[src/rtl/acc_pkg.sv]
// Shared types and default sizing for the product accumulator.
package acc_pkg;

    localparam int N_DEF         = 6;
    localparam int ACC_W_DEF     = 12;
    localparam int CNT_W_DEF     = 4;
    localparam int MAX_TERMS_DEF = 8;

    typedef enum logic {
        ACC  = 1'b0,
        SEND = 1'b1
    } state_t;

endpackage

[src/rtl/acc_sat_add.sv]
// ACC_W adder with carry-out; clamps to all-ones when ACC_SATURATE_EN is defined.
module acc_sat_add #(
    parameter int N     = 6,
    parameter int ACC_W = 12
) (
    input  logic [ACC_W-1:0] i_a,
    input  logic [N-1:0]     i_b,
    output logic [ACC_W-1:0] o_sum,
    output logic             o_carry
);

    logic [ACC_W:0] w_full;

    assign w_full  = {1'b0, i_a} + (ACC_W + 1)'(i_b);
    assign o_carry = w_full[ACC_W];

`ifdef ACC_SATURATE_EN
    // A clamped accumulator stays clamped: any further nonzero term carries again.
    assign o_sum = o_carry ? {ACC_W{1'b1}} : w_full[ACC_W-1:0];
`else
    assign o_sum = w_full[ACC_W-1:0];
`endif

endmodule

[src/rtl/product_accumulator.sv]
// Groups products into sums with term count and sticky overflow.
// Optional ACC_SATURATE_EN clamps the sum instead of wrapping.
module product_accumulator
    import acc_pkg::*;
#(
    parameter int N         = N_DEF,
    parameter int ACC_W     = ACC_W_DEF,
    parameter int MAX_TERMS = MAX_TERMS_DEF,
    parameter int CNT_W     = CNT_W_DEF
) (
    input  logic             clk,
    input  logic             rst_n,
    input  logic             recv_val,
    output logic             recv_rdy,
    input  logic [N-1:0]     recv_msg,
    input  logic             recv_last,
    output logic             send_val,
    input  logic             send_rdy,
    output logic [ACC_W-1:0] send_msg,
    output logic [CNT_W-1:0] send_cnt,
    output logic             send_ovf
);

    state_t             r_state;
    logic [ACC_W-1:0]   r_acc;
    logic [CNT_W-1:0]   r_cnt;
    logic               r_ovf;
    logic               r_send_val;

    logic               w_accept;
    logic               w_close;
    logic [CNT_W-1:0]   w_cnt_nxt;
    logic [ACC_W-1:0]   w_sum;
    logic               w_carry;

    acc_sat_add #(
        .N     (N),
        .ACC_W (ACC_W)
    ) u_add (
        .i_a     (r_acc),
        .i_b     (recv_msg),
        .o_sum   (w_sum),
        .o_carry (w_carry)
    );

    assign recv_rdy  = rst_n && (r_state == ACC);
    assign w_accept  = recv_val && recv_rdy;
    assign w_cnt_nxt = r_cnt + 1'b1;
    assign w_close   = recv_last || (w_cnt_nxt == CNT_W'(MAX_TERMS));

    always_ff @(posedge clk or negedge rst_n) begin
        if (!rst_n) begin
            r_state    <= ACC;
            r_acc      <= '0;
            r_cnt      <= '0;
            r_ovf      <= 1'b0;
            r_send_val <= 1'b0;
        end else begin
            unique case (r_state)
                ACC: begin
                    if (w_accept) begin
                        r_acc <= w_sum;
                        r_cnt <= w_cnt_nxt;
                        r_ovf <= r_ovf | w_carry;
                        if (w_close) begin
                            r_state    <= SEND;
                            r_send_val <= 1'b1;
                        end
                    end
                end
                SEND: begin
                    // No bypass: the handshake cycle never accepts a term.
                    if (send_rdy) begin
                        r_state    <= ACC;
                        r_acc      <= '0;
                        r_cnt      <= '0;
                        r_ovf      <= 1'b0;
                        r_send_val <= 1'b0;
                    end
                end
                default: begin
                    r_state    <= ACC;
                    r_send_val <= 1'b0;
                end
            endcase
        end
    end

    assign send_val = r_send_val;
    assign send_msg = r_acc;
    assign send_cnt = r_cnt;
    assign send_ovf = r_ovf;

endmodule

[config.mk]
export PLATFORM = asap7
export DESIGN_NAME = product_accumulator
export DESIGN_NICKNAME = d
export VERILOG_FILES = /design/src/rtl/acc_pkg.sv /design/src/rtl/acc_sat_add.sv /design/src/rtl/product_accumulator.sv
export SDC_FILE = /design/constraint.sdc
export NUM_CORES = 1
export LEC_CHECK = 0
export BUFFER_PORTS_ARGS = -buffer_cell BUFx2_ASAP7_75t_R
export CAP_MARGIN = 15
export CORE_MARGIN = 1
export CORE_UTILIZATION = 40
export CORNER = BC
export CTS_CLUSTER_DIAMETER = 30
export DETAILED_ROUTE_END_ITERATION = 16
export PLACE_DENSITY = 0.69
export SYNTH_ARGS = -nofsm -noshare
export SYNTH_HDL_FRONTEND = slang
export SYNTH_HIERARCHICAL = 1
export SYNTH_MINIMUM_KEEP_SIZE = 0
export SYNTH_SLANG_ARGS = --single-unit
export TNS_END_PERCENT = 20
[constraint.sdc]
# times in ps, capacitances in fF
create_clock -name clk -period 240 [get_ports clk]
set_input_delay 48 -clock clk [delete_from_list [all_inputs] [get_ports clk]]
set_output_delay 48 -clock clk [all_outputs]
set_load 10 [all_outputs]
==> results of run 1 <==
[per-layer routing]
metal	vias to the layer above	share of wire	GRT usage
M7	-	0	0
M5	0	0.051	0.02381
M4	21	0.081	0.01706
M6	0	0	0
M2	776	0.36	0.1131
M3	60	0.51	0.1205
M1	532	-	-
[worst min-delay path by stage]
stage	depth (start not counted)	from	end	slack (ps)
floorplan	0	rst_n	r_state	31
global placement	1	send_cnt[2]	send_cnt[2]	51
detailed placement	2	send_msg[9]	send_msg[9]	51
CTS	2	rst_n	send_msg[10]	26
global route	2	rst_n	send_msg[8]	24
finish	2	rst_n	send_msg[10]	26
[timing repair]
action / CTS / global route
gates resized for setup: 0 / 1
setup buffers: 0 / 5
setup endpoints to repair: 0 / 1
hold endpoints to repair: 0 / 0
hold buffers: 0 / 0
[power by group]
group	total, uW	switching [uW]	internal (uW)
combinational	524	298	226
sequential	189	35.1	154
clock	84.6	39.4	45.2
[stage by stage]
| step | hold slack (ps) | TNS, ps | worst slack [ps] | util | instances |
|---|---|---|---|---|---|
| 2_1_floorplan | 31.10 | -7.257 | -7.257 | - | 152 |
| 3_3_place_gp | 50.58 | 0 | 4.892 | 0.5034 | 228 |
| 3_5_place_dp | 51.23 | 0 | 2.243 | 0.5034 | 228 |
| 4_1_cts | 26.38 | 0 | 0.003469 | 0.5129 | 232 |
| 5_1_grt | 24.05 | 0 | 0.2868 | 0.5234 | 237 |
| 6_report | 26.14 | 0 | 6.807 | 0.5234 | 237 |
[flip-flops by register name, summed over array words and instances (netlist names)]
register and cells:
send_val 1, send_msg 12, r_state 1, send_ovf 1, send_cnt 4
[cell usage in the layout, fill, tap and decap left out, types with 3 or more instances in the layout]
| cell type | Yosys | final |
|---|---|---|
| AND2x2 | 6 | 5 |
| AO21x1 | 4 | 4 |
| AO21x2 | 14 | 14 |
| AO221x2 | 3 | 3 |
| AOI211x1 | 12 | 12 |
| BUFx2 | 1 | 32 |
| BUFx3 | 1 | 9 |
| DFFASRHQNx1 | 19 | 19 |
| INVx1 | 22 | 18 |
| INVx2 | 0 | 3 |
| MAJx2 | 4 | 4 |
| NAND2x1 | 4 | 4 |
| OA21x2 | 3 | 3 |
| TIEHIx1 | 1 | 19 |
| XNOR2x2 | 6 | 6 |
| XOR2x1 | 4 | 4 |
| XOR2x2 | 5 | 5 |
[layout make-up]
| type | instances | area (sq um) |
|---|---|---|
| fill | 282 | 22.58 |
| multi-input combinational | 85 | 10.92 |
| sequential | 19 | 7.203 |
| timing repair buffer | 38 | 2.901 |
| tap | 50 | 1.458 |
| inverter | 22 | 1.035 |
| tie | 19 | 0.8311 |
| clock buffer | 4 | 0.4520 |
[cells by family (layout without fill, tap and decap cells)]
group                    count (synthesis)  count (layout)  share of synthesized area
flip-flops                              19              19                     0.3593
AND/OR/NAND/NOR                         22              22                     0.1025
adder cells (fa/ha/maj)                  5               5                    0.03636
buffers and inverters                   29              64                    0.09673
AO/OA/AOI/OAI                           43              43                     0.2800
XOR/XNOR                                15              15                     0.1229
other                                    1              19                   0.002182
[worst max-delay path, stage by stage, from the launching register on]
cell and delay (ps):
DFFASRHQNx1 53, INVx3 11, AND2x4 16, FAx1 15, INVx1 11, MAJx2 18, OA21x2 17, OA21x2 18
AND4x1 24, XOR2x2 25, AO21x2 14
==> impl_metrics.env, run 1 <==
export IMPL_status="completed"
export IMPL_r2r_start="send_msg[0]"
export IMPL_worstMarginPinSlew_ps=106.9
export IMPL_grt_use_total=0.05657
export IMPL_crit_path_start_kind="register"
export IMPL_synth_top_area_frac=0.3593
export IMPL_die_h_microns=9.079
export IMPL_ir_drop_v=0.004162
export IMPL_wl_m4_microns=30
export IMPL_cts_buffers=3
export IMPL_max_cap_violations=0
export IMPL_rsz0062_at_grt="no"
export IMPL_cts_sinks=19
export IMPL_crit_arrival_ps=258
export IMPL_slew_headroom=0.6658
export IMPL_crit_start="send_msg[0]"
export IMPL_avgRoutedWirePerCell_microns=1.557
export IMPL_grt_pass1_vias=1334
export IMPL_clock_skew_ps=2.317
export IMPL_yosys_warnings=33
export IMPL_crit_path_end_kind="register"
export IMPL_io_pins=30
export IMPL_ys_ff_latch=19
export IMPL_setup_viol=0
export IMPL_final_area_sq_um=24.80
export IMPL_wirelength_microns=369
export IMPL_grt_max_degree=21
export IMPL_drc=0
export IMPL_cp_max_fo=4
export IMPL_gp_congestion=0.5136
export IMPL_reg2reg_to="send_msg[9]"
export IMPL_vias=1389
export IMPL_period_needed_ps=233.2
export IMPL_maxSlewViolCount=0
export IMPL_area_growth_pct=23.71
export IMPL_dieArea_sq_um=82.43
export IMPL_p_leak_uw=0.01255
export IMPL_vias_per_cell=5.861
export IMPL_first_pass_iters=4
export IMPL_clk_latency_ps=34
export IMPL_setup_reg_to_reg_worst_slack_ps=7
export IMPL_dpl_hpwl_microns=281.7
export IMPL_worstSetupPathType="register to register"
export IMPL_cts_tree="built"
export IMPL_hold_viol=0
export IMPL_grt_pass1_wl_microns=582
export IMPL_async_reset_ff_frac=1.000
export IMPL_route_m3_wl_microns=187
export IMPL_drt_iter0_drc=40
export IMPL_coreArea_sq_um=47.39
export IMPL_fin_nets=200
export IMPL_num_rows=25
export IMPL_cp_endpoint="send_msg[9]"
export IMPL_h_tree_depth=1
export IMPL_clock_path_buffers=2
export IMPL_clockRootBuffer="BUFx2"
export IMPL_reg2reg_depth=10
export IMPL_ys_flop_type="DFFASRHQNx1"
export IMPL_antenna_diode_count=0
export IMPL_start_util=0.4231
export IMPL_synthCells=134
export IMPL_crit_required_ps=264
export IMPL_syn_area_sq_um=20.05
export IMPL_yosysMostFrequentCell="INVx1"
export IMPL_yosysSeqAreaShare=0.3593
export IMPL_die_w_microns=9.079
export IMPL_cts_clk_slew_worst_paths_ps=26
export IMPL_min_path_type="input port to asynchronous set/reset pin"
export IMPL_total_power_uw=797.2
export IMPL_fmax_ghz=4.288
export IMPL_synthDistinctLibCells=34
export IMPL_finalCritPeriodShare=0.9716
export IMPL_synthTopCellsByArea="DFFASRHQNx1, AOI211x1, AO21x2"
export IMPL_avgSynthCellArea_sq_um=0.1496
export IMPL_io_buffers=29
export IMPL_yosysTopAreaCell="DFFASRHQNx1"
export IMPL_grt_remaining_overflow=0
export IMPL_post_dp_cell_area_sq_um=23.85
export IMPL_ant_nets=0
export IMPL_synth_common_cells="INVx1, DFFASRHQNx1, AO21x2"
export IMPL_drive_above_1_share=0.5080
export IMPL_powerDensity_nw_per_um2=32150
export IMPL_m2_length_microns=131
(Power assumes the default switching activity.)
==> inputs of run 2 (changes only) <==
Settings changed: CORE_ASPECT_RATIO set to 0.9, CORE_UTILIZATION 40 to 26, PLACE_DENSITY 0.69 to 0.52.
==> run 2 against run 1 <==
  * Combinational power down 2%
  * First-iteration DRC count down 35%
  * Highest routed layer unchanged
  * Worst setup slack better by 1.2 ps
  * Sequential share of layout area up 0.15 points
  * Largest cell class unchanged
  * Critical path type unchanged
  * Critical endpoint unchanged
  * Via count down 1.7%
==> impl_metrics.env, run 2 (synthesized netlist as in run 1, its figures left out) <==
export IMPL_cts_clk_slew_worst_paths_ps=25
export IMPL_regArea_sq_um=7.203
export IMPL_die_w_microns=11.26
export IMPL_numPlacedInstances=238
export IMPL_coreArea_sq_um=74.36
export IMPL_grt_pass1_wl_microns=616
export IMPL_rsz0062_at_grt="no"
export IMPL_largest_register_ffs=12
export IMPL_hold_buffers=0
export IMPL_finalCritPeriodShare=0.9666
export IMPL_clk_latency_ps=34
export IMPL_powerDensity_nw_per_um2=30840
export IMPL_crit_arrival_ps=254
export IMPL_ant_nets=0
export IMPL_antenna_diode_count=0
export IMPL_wl_m4_microns=30
export IMPL_grt_pass1_vias=1273
export IMPL_grt_max_degree=25
export IMPL_grt_remaining_overflow=0
export IMPL_cts_buffers=3
export IMPL_m2_length_microns=165
export IMPL_cts_sinks=19
export IMPL_worstMarginPinSlew_ps=65.92
export IMPL_fmax_ghz=4.310
export IMPL_worstSetupPathType="register to register"
export IMPL_route_m3_wl_microns=162
export IMPL_dpl_hpwl_microns=286.1
export IMPL_intPower_uw=395.1
export IMPL_fin_nets=197
export IMPL_num_rows=30
export IMPL_final_common_cell="BUFx2"
export IMPL_combPwrFrac=0.673
export IMPL_fin_cells=244
export IMPL_crit_required_ps=262
export IMPL_final_cell_mix="BUFx2, DFFASRHQNx1, TIEHIx1"
export IMPL_area_growth_pct=23.06
export IMPL_clock_power_share=0.079
export IMPL_hold_viol=0
export IMPL_vias_per_cell=5.598
export IMPL_slew_headroom=0.7940
export IMPL_cp_max_fo=4
export IMPL_fillers=390
export IMPL_period_needed_ps=232.0
export IMPL_max_cap_violations=0
export IMPL_io_pins=30
export IMPL_crit_path_start_kind="register"
export IMPL_hold_worst_slack_ps=27.09
export IMPL_netSwitchingFraction=0.4807
export IMPL_h_tree_depth=1
export IMPL_die_h_microns=10.33
export IMPL_maxSlewViolCount=0
export IMPL_drive_above_1_share=0.5000
export IMPL_clockRootBuffer="BUFx2"
export IMPL_start_util=0.2696
export IMPL_grt_use_total=0.04138
export IMPL_power_frac_seq=0.248
export IMPL_ir_drop_v=0.004264
export IMPL_drt_iter0_drc=26
export IMPL_status="completed"
export IMPL_min_path_type="input port to asynchronous set/reset pin"
export IMPL_cts_tree="built"
export IMPL_wirelength_microns=372
export IMPL_setup_viol=0
export IMPL_multi_input_area_sq_um=10.92
export IMPL_dieArea_sq_um=116.3
export IMPL_p_leak_uw=0.01216
export IMPL_io_buffers=29
export IMPL_avgRoutedWirePerCell_microns=1.525
export IMPL_switching_power_uw=365.7
export IMPL_vias=1366
export IMPL_crit_path_end_kind="register"
export IMPL_clock_skew_ps=2.677
export IMPL_clock_path_buffers=2
export IMPL_drc=0
export IMPL_first_pass_iters=4
export IMPL_gp_congestion=0.5102
==> run 2: cell count changes in the layout (fill, tap and decap cells not counted) <==
cell / delta
BUFx12: -1
BUFx2: +1
BUFx3: -3
==> run 2: final timing paths <==
| kind | startpoint | endpoint | slack (ps) | cells past startpoint |
|---|---|---|---|---|
| max in group asynchronous | rst_n | send_cnt[3] | 200 | 2 |
| setup reg to reg | send_msg[0] | send_msg[9] | 8 | 10 |
| min in group clk | recv_last | r_state | 30 | 2 |
| setup / recovery | send_msg[0] | send_msg[9] | 8 | 10 |
| hold reg to reg | send_msg[7] | send_msg[7] | 51 | 2 |
| hold / removal | rst_n | send_msg[10] | 27 | 2 |
==> run 2: power by group through the flow <==
stage                     sequential, uW  clock [uW]  combinational [uW]
after floorplan                      189           0                 438
after detailed placement             192           0                 509
final                                188        60.2                 512
after global placement               193           0                 508
after CTS                            189        61.8                 509
after global routing                 191        65.2                 533
==> run 2: cell type report <==
class | instances | share of cell area
Multi-Input combinational cell | 85 | 0.4427
Sequential cell | 19 | 0.2920
Timing Repair Buffer | 35 | 0.1070
Tap cell | 60 | 0.07092
Inverter | 22 | 0.04196
Tie cell | 19 | 0.03369
Clock buffer | 4 | 0.01182
==> run 2: worst max-delay path, cell delays in order, from the launching register on <==
cell         delay (ps)
DFFASRHQNx1          52
INVx3                11
AND2x4               16
FAx1                 15
INVx1                11
MAJx2                18
OA21x2               16
OA21x2               17
AND4x1               24
XOR2x2               25
AO21x2               14
==> run 2: what timing repair did <==
| item | CTS | global route |
|---|---|---|
| resized for setup | 0 | 1 |
| setup buffers | 0 | 2 |
| endpoints found under the hold margin | 0 | 0 |
| setup endpoints to repair | 0 | 2 |
==> run 2: per-stage QoR <==
stage	TNS, ps	instance area [sq um]	util	setup slack (ps)	total power (uW)
6_report	0	24.67	0.3318	8.005	760.8
5_1_grt	0	24.67	0.3318	0.2094	790.1
4_1_cts	0	24.44	0.3286	1.603	760.1
3_5_place_dp	0	24.14	0.3247	4.390	700.8
3_3_place_gp	0	24.14	0.3247	5.491	700.9
2_1_floorplan	-7.257	20.91	-	-7.257	626.4
==> run 2: routing by layer <==
layer | global-route usage | vias to the layer above | share of wire
M7 | 0 | - | 0
M5 | 0.01346 | 0 | 0.035
M2 | 0.1062 | 762 | 0.44
M3 | 0.06848 | 64 | 0.44
M6 | 0 | 0 | 0
M4 | 0.01624 | 15 | 0.081
M1 | - | 525 | -
==> inputs of run 3 (changes only) <==
Settings changed: CORE_UTILIZATION 26 to 25, PLACE_DENSITY 0.52 to 0.51.
==> run 3 against run 2 <==
  * Count of clock-buffer cells in the layout unchanged
  * First-iteration DRC count up 12%
  * Hold slack about the same
  * Global-route usage down 0.15 points
  * Clock power down 1%
  * Critical endpoint unchanged
  * Highest routed layer unchanged
  * Combinational power about the same
  * Total power about the same
==> impl_metrics.env, run 3 (synthesized netlist as in run 1, its figures left out) <==
export IMPL_status="completed"
export IMPL_p_leak_uw=0.01216
export IMPL_crit_required_ps=262
export IMPL_area_growth_pct=23.35
export IMPL_worst_path_most_repeated_cell="OA21x2"
export IMPL_cp_max_fo=4
export IMPL_die_w_microns=11.44
export IMPL_powerDensity_nw_per_um2=30760
export IMPL_gp_congestion=0.5061
export IMPL_crit_path_start_kind="register"
export IMPL_grt_pass1_wl_microns=609
export IMPL_m2_length_microns=163
export IMPL_fin_nets=197
export IMPL_route_m3_wl_microns=173
export IMPL_cts_clk_slew_worst_paths_ps=24
export IMPL_hold_viol=0
export IMPL_io_pins=30
export IMPL_slowest_delay_ps=52
export IMPL_crit_arrival_ps=255
export IMPL_drive_above_1_share=0.5000
export IMPL_hold_buffers=0
export IMPL_clock_path_buffers=2
export IMPL_finalCritPeriodShare=0.9690
export IMPL_worstMarginPinSlew_ps=66.18
export IMPL_clock_skew_ps=2.291
export IMPL_period_needed_ps=232.6
export IMPL_min_path_type="input port to asynchronous set/reset pin"
export IMPL_grt_max_degree=25
export IMPL_clockRootBuffer="BUFx2"
export IMPL_crit_path_end_kind="register"
export IMPL_wirelength_microns=378
export IMPL_h_tree_depth=1
export IMPL_grt_remaining_overflow=0
export IMPL_path_buf_inv=2
export IMPL_final_common_cell="BUFx2"
export IMPL_final_cell_mix="BUFx2, DFFASRHQNx1, TIEHIx1"
export IMPL_ant_nets=0
export IMPL_slew_headroom=0.7932
export IMPL_ir_drop_v=0.004658
export IMPL_crit_path_cell_trace="INVx3, AND2x4, FAx1, INVx1, MAJx2, OA21x2, OA21x2, AND4x1, XOR2x2, AO21x2"
export IMPL_cts_buffers=3
export IMPL_start_util=0.2549
export IMPL_die_h_microns=10.50
export IMPL_grt_pass1_vias=1254
export IMPL_num_rows=31
export IMPL_worstSetupPathType="register to register"
export IMPL_wl_m4_microns=27
export IMPL_coreArea_sq_um=78.64
export IMPL_vias=1380
export IMPL_dpl_hpwl_microns=289.2
export IMPL_setup_tns_ps=0
export IMPL_drc=0
export IMPL_fin_ws_ps=7.437
export IMPL_cts_tree="built"
export IMPL_maxSlewViolCount=0
export IMPL_largest_register_ffs=12
export IMPL_dieArea_sq_um=120.1
export IMPL_vias_per_cell=5.610
export IMPL_drt_iter0_drc=29
export IMPL_max_cap_violations=0
export IMPL_antenna_diode_count=0
export IMPL_rsz0062_at_grt="no"
export IMPL_avgRoutedWirePerCell_microns=1.537
export IMPL_setup_viol=0
export IMPL_cp_top_family="flip-flops"
export IMPL_fillers=395
export IMPL_fmax_ghz=4.300
export IMPL_io_buffers=29
export IMPL_first_pass_iters=4
export IMPL_cts_sinks=19
export IMPL_critical_path_slowest_cell="DFFASRHQNx1"
export IMPL_pre_cts_slack_ps=4.571
export IMPL_grt_use_total=0.03986
export IMPL_clk_latency_ps=34
-- run 3: cell counts in the layout (fill, tap and decap cells not counted) --
Identical to the previous run, type by type.
-- run 3: what timing repair did --
action	in CTS	in global routing
setup endpoints to repair	0	1
setup buffers	0	2
resized for setup	0	1
-- run 3: layout make-up --
type	count	area, sq um	area share
clock buffer	4	0.2916	0.01179
multi-input combinational	85	10.92	0.4416
tie	19	0.8311	0.03361
inverter	22	1.035	0.04186
timing repair buffer	35	2.639	0.1067
sequential	19	7.203	0.2913
tap	62	1.808	0.07311
-- run 3: power breakdown --
| group | switching (uW) | internal, uW |
|---|---|---|
| sequential | 35.1 | 154 |
| clock | 37.2 | 22.3 |
| combinational | 293 | 219 |
-- run 3: metal layers --
layer  vias up  share of wire  global-route usage
M7           -              0                   0
M6           0              0                   0
M5           0          0.040             0.01429
M4          15          0.071             0.01608
M3          62           0.46             0.07255
M2         776           0.43             0.09267
M1         527              -                   -
-- run 3: path summary, 6_finish.rpt --
| kind | start | to | slack [ps] | cells past startpoint |
|---|---|---|---|---|
| min | rst_n | send_msg[10] | 27 | 2 |
| max in group asynchronous | rst_n | send_ovf | 200 | 2 |
| max | send_msg[0] | send_msg[9] | 7 | 10 |
| min reg2reg | send_msg[7] | send_msg[7] | 51 | 2 |
| max reg2reg | send_msg[0] | send_msg[9] | 7 | 10 |
| min in group clk | recv_last | r_state | 30 | 2 |
-- run 3: through the flow --
step / instance area, sq um / util / hold WS [ps] / instances / power, uW
2_1_floorplan: 20.91 / - / 31.10 / 152 / 626.4
3_3_place_gp: 24.20 / 0.3077 / 50.71 / 240 / 701.1
3_5_place_dp: 24.20 / 0.3077 / 51.28 / 240 / 701.5
4_1_cts: 24.49 / 0.3115 / 27.64 / 244 / 760.1
5_1_grt: 24.73 / 0.3144 / 27.07 / 246 / 788.4
6_report: 24.73 / 0.3144 / 27.06 / 246 / 760.7
-- run 3: worst register-to-register path: stages, from the launching register on --
cell,delay (ps)
DFFASRHQNx1,52
INVx3,12
AND2x4,16
FAx1,16
INVx1,11
MAJx2,18
OA21x2,17
OA21x2,17
AND4x1,24
XOR2x2,25
AO21x2,14
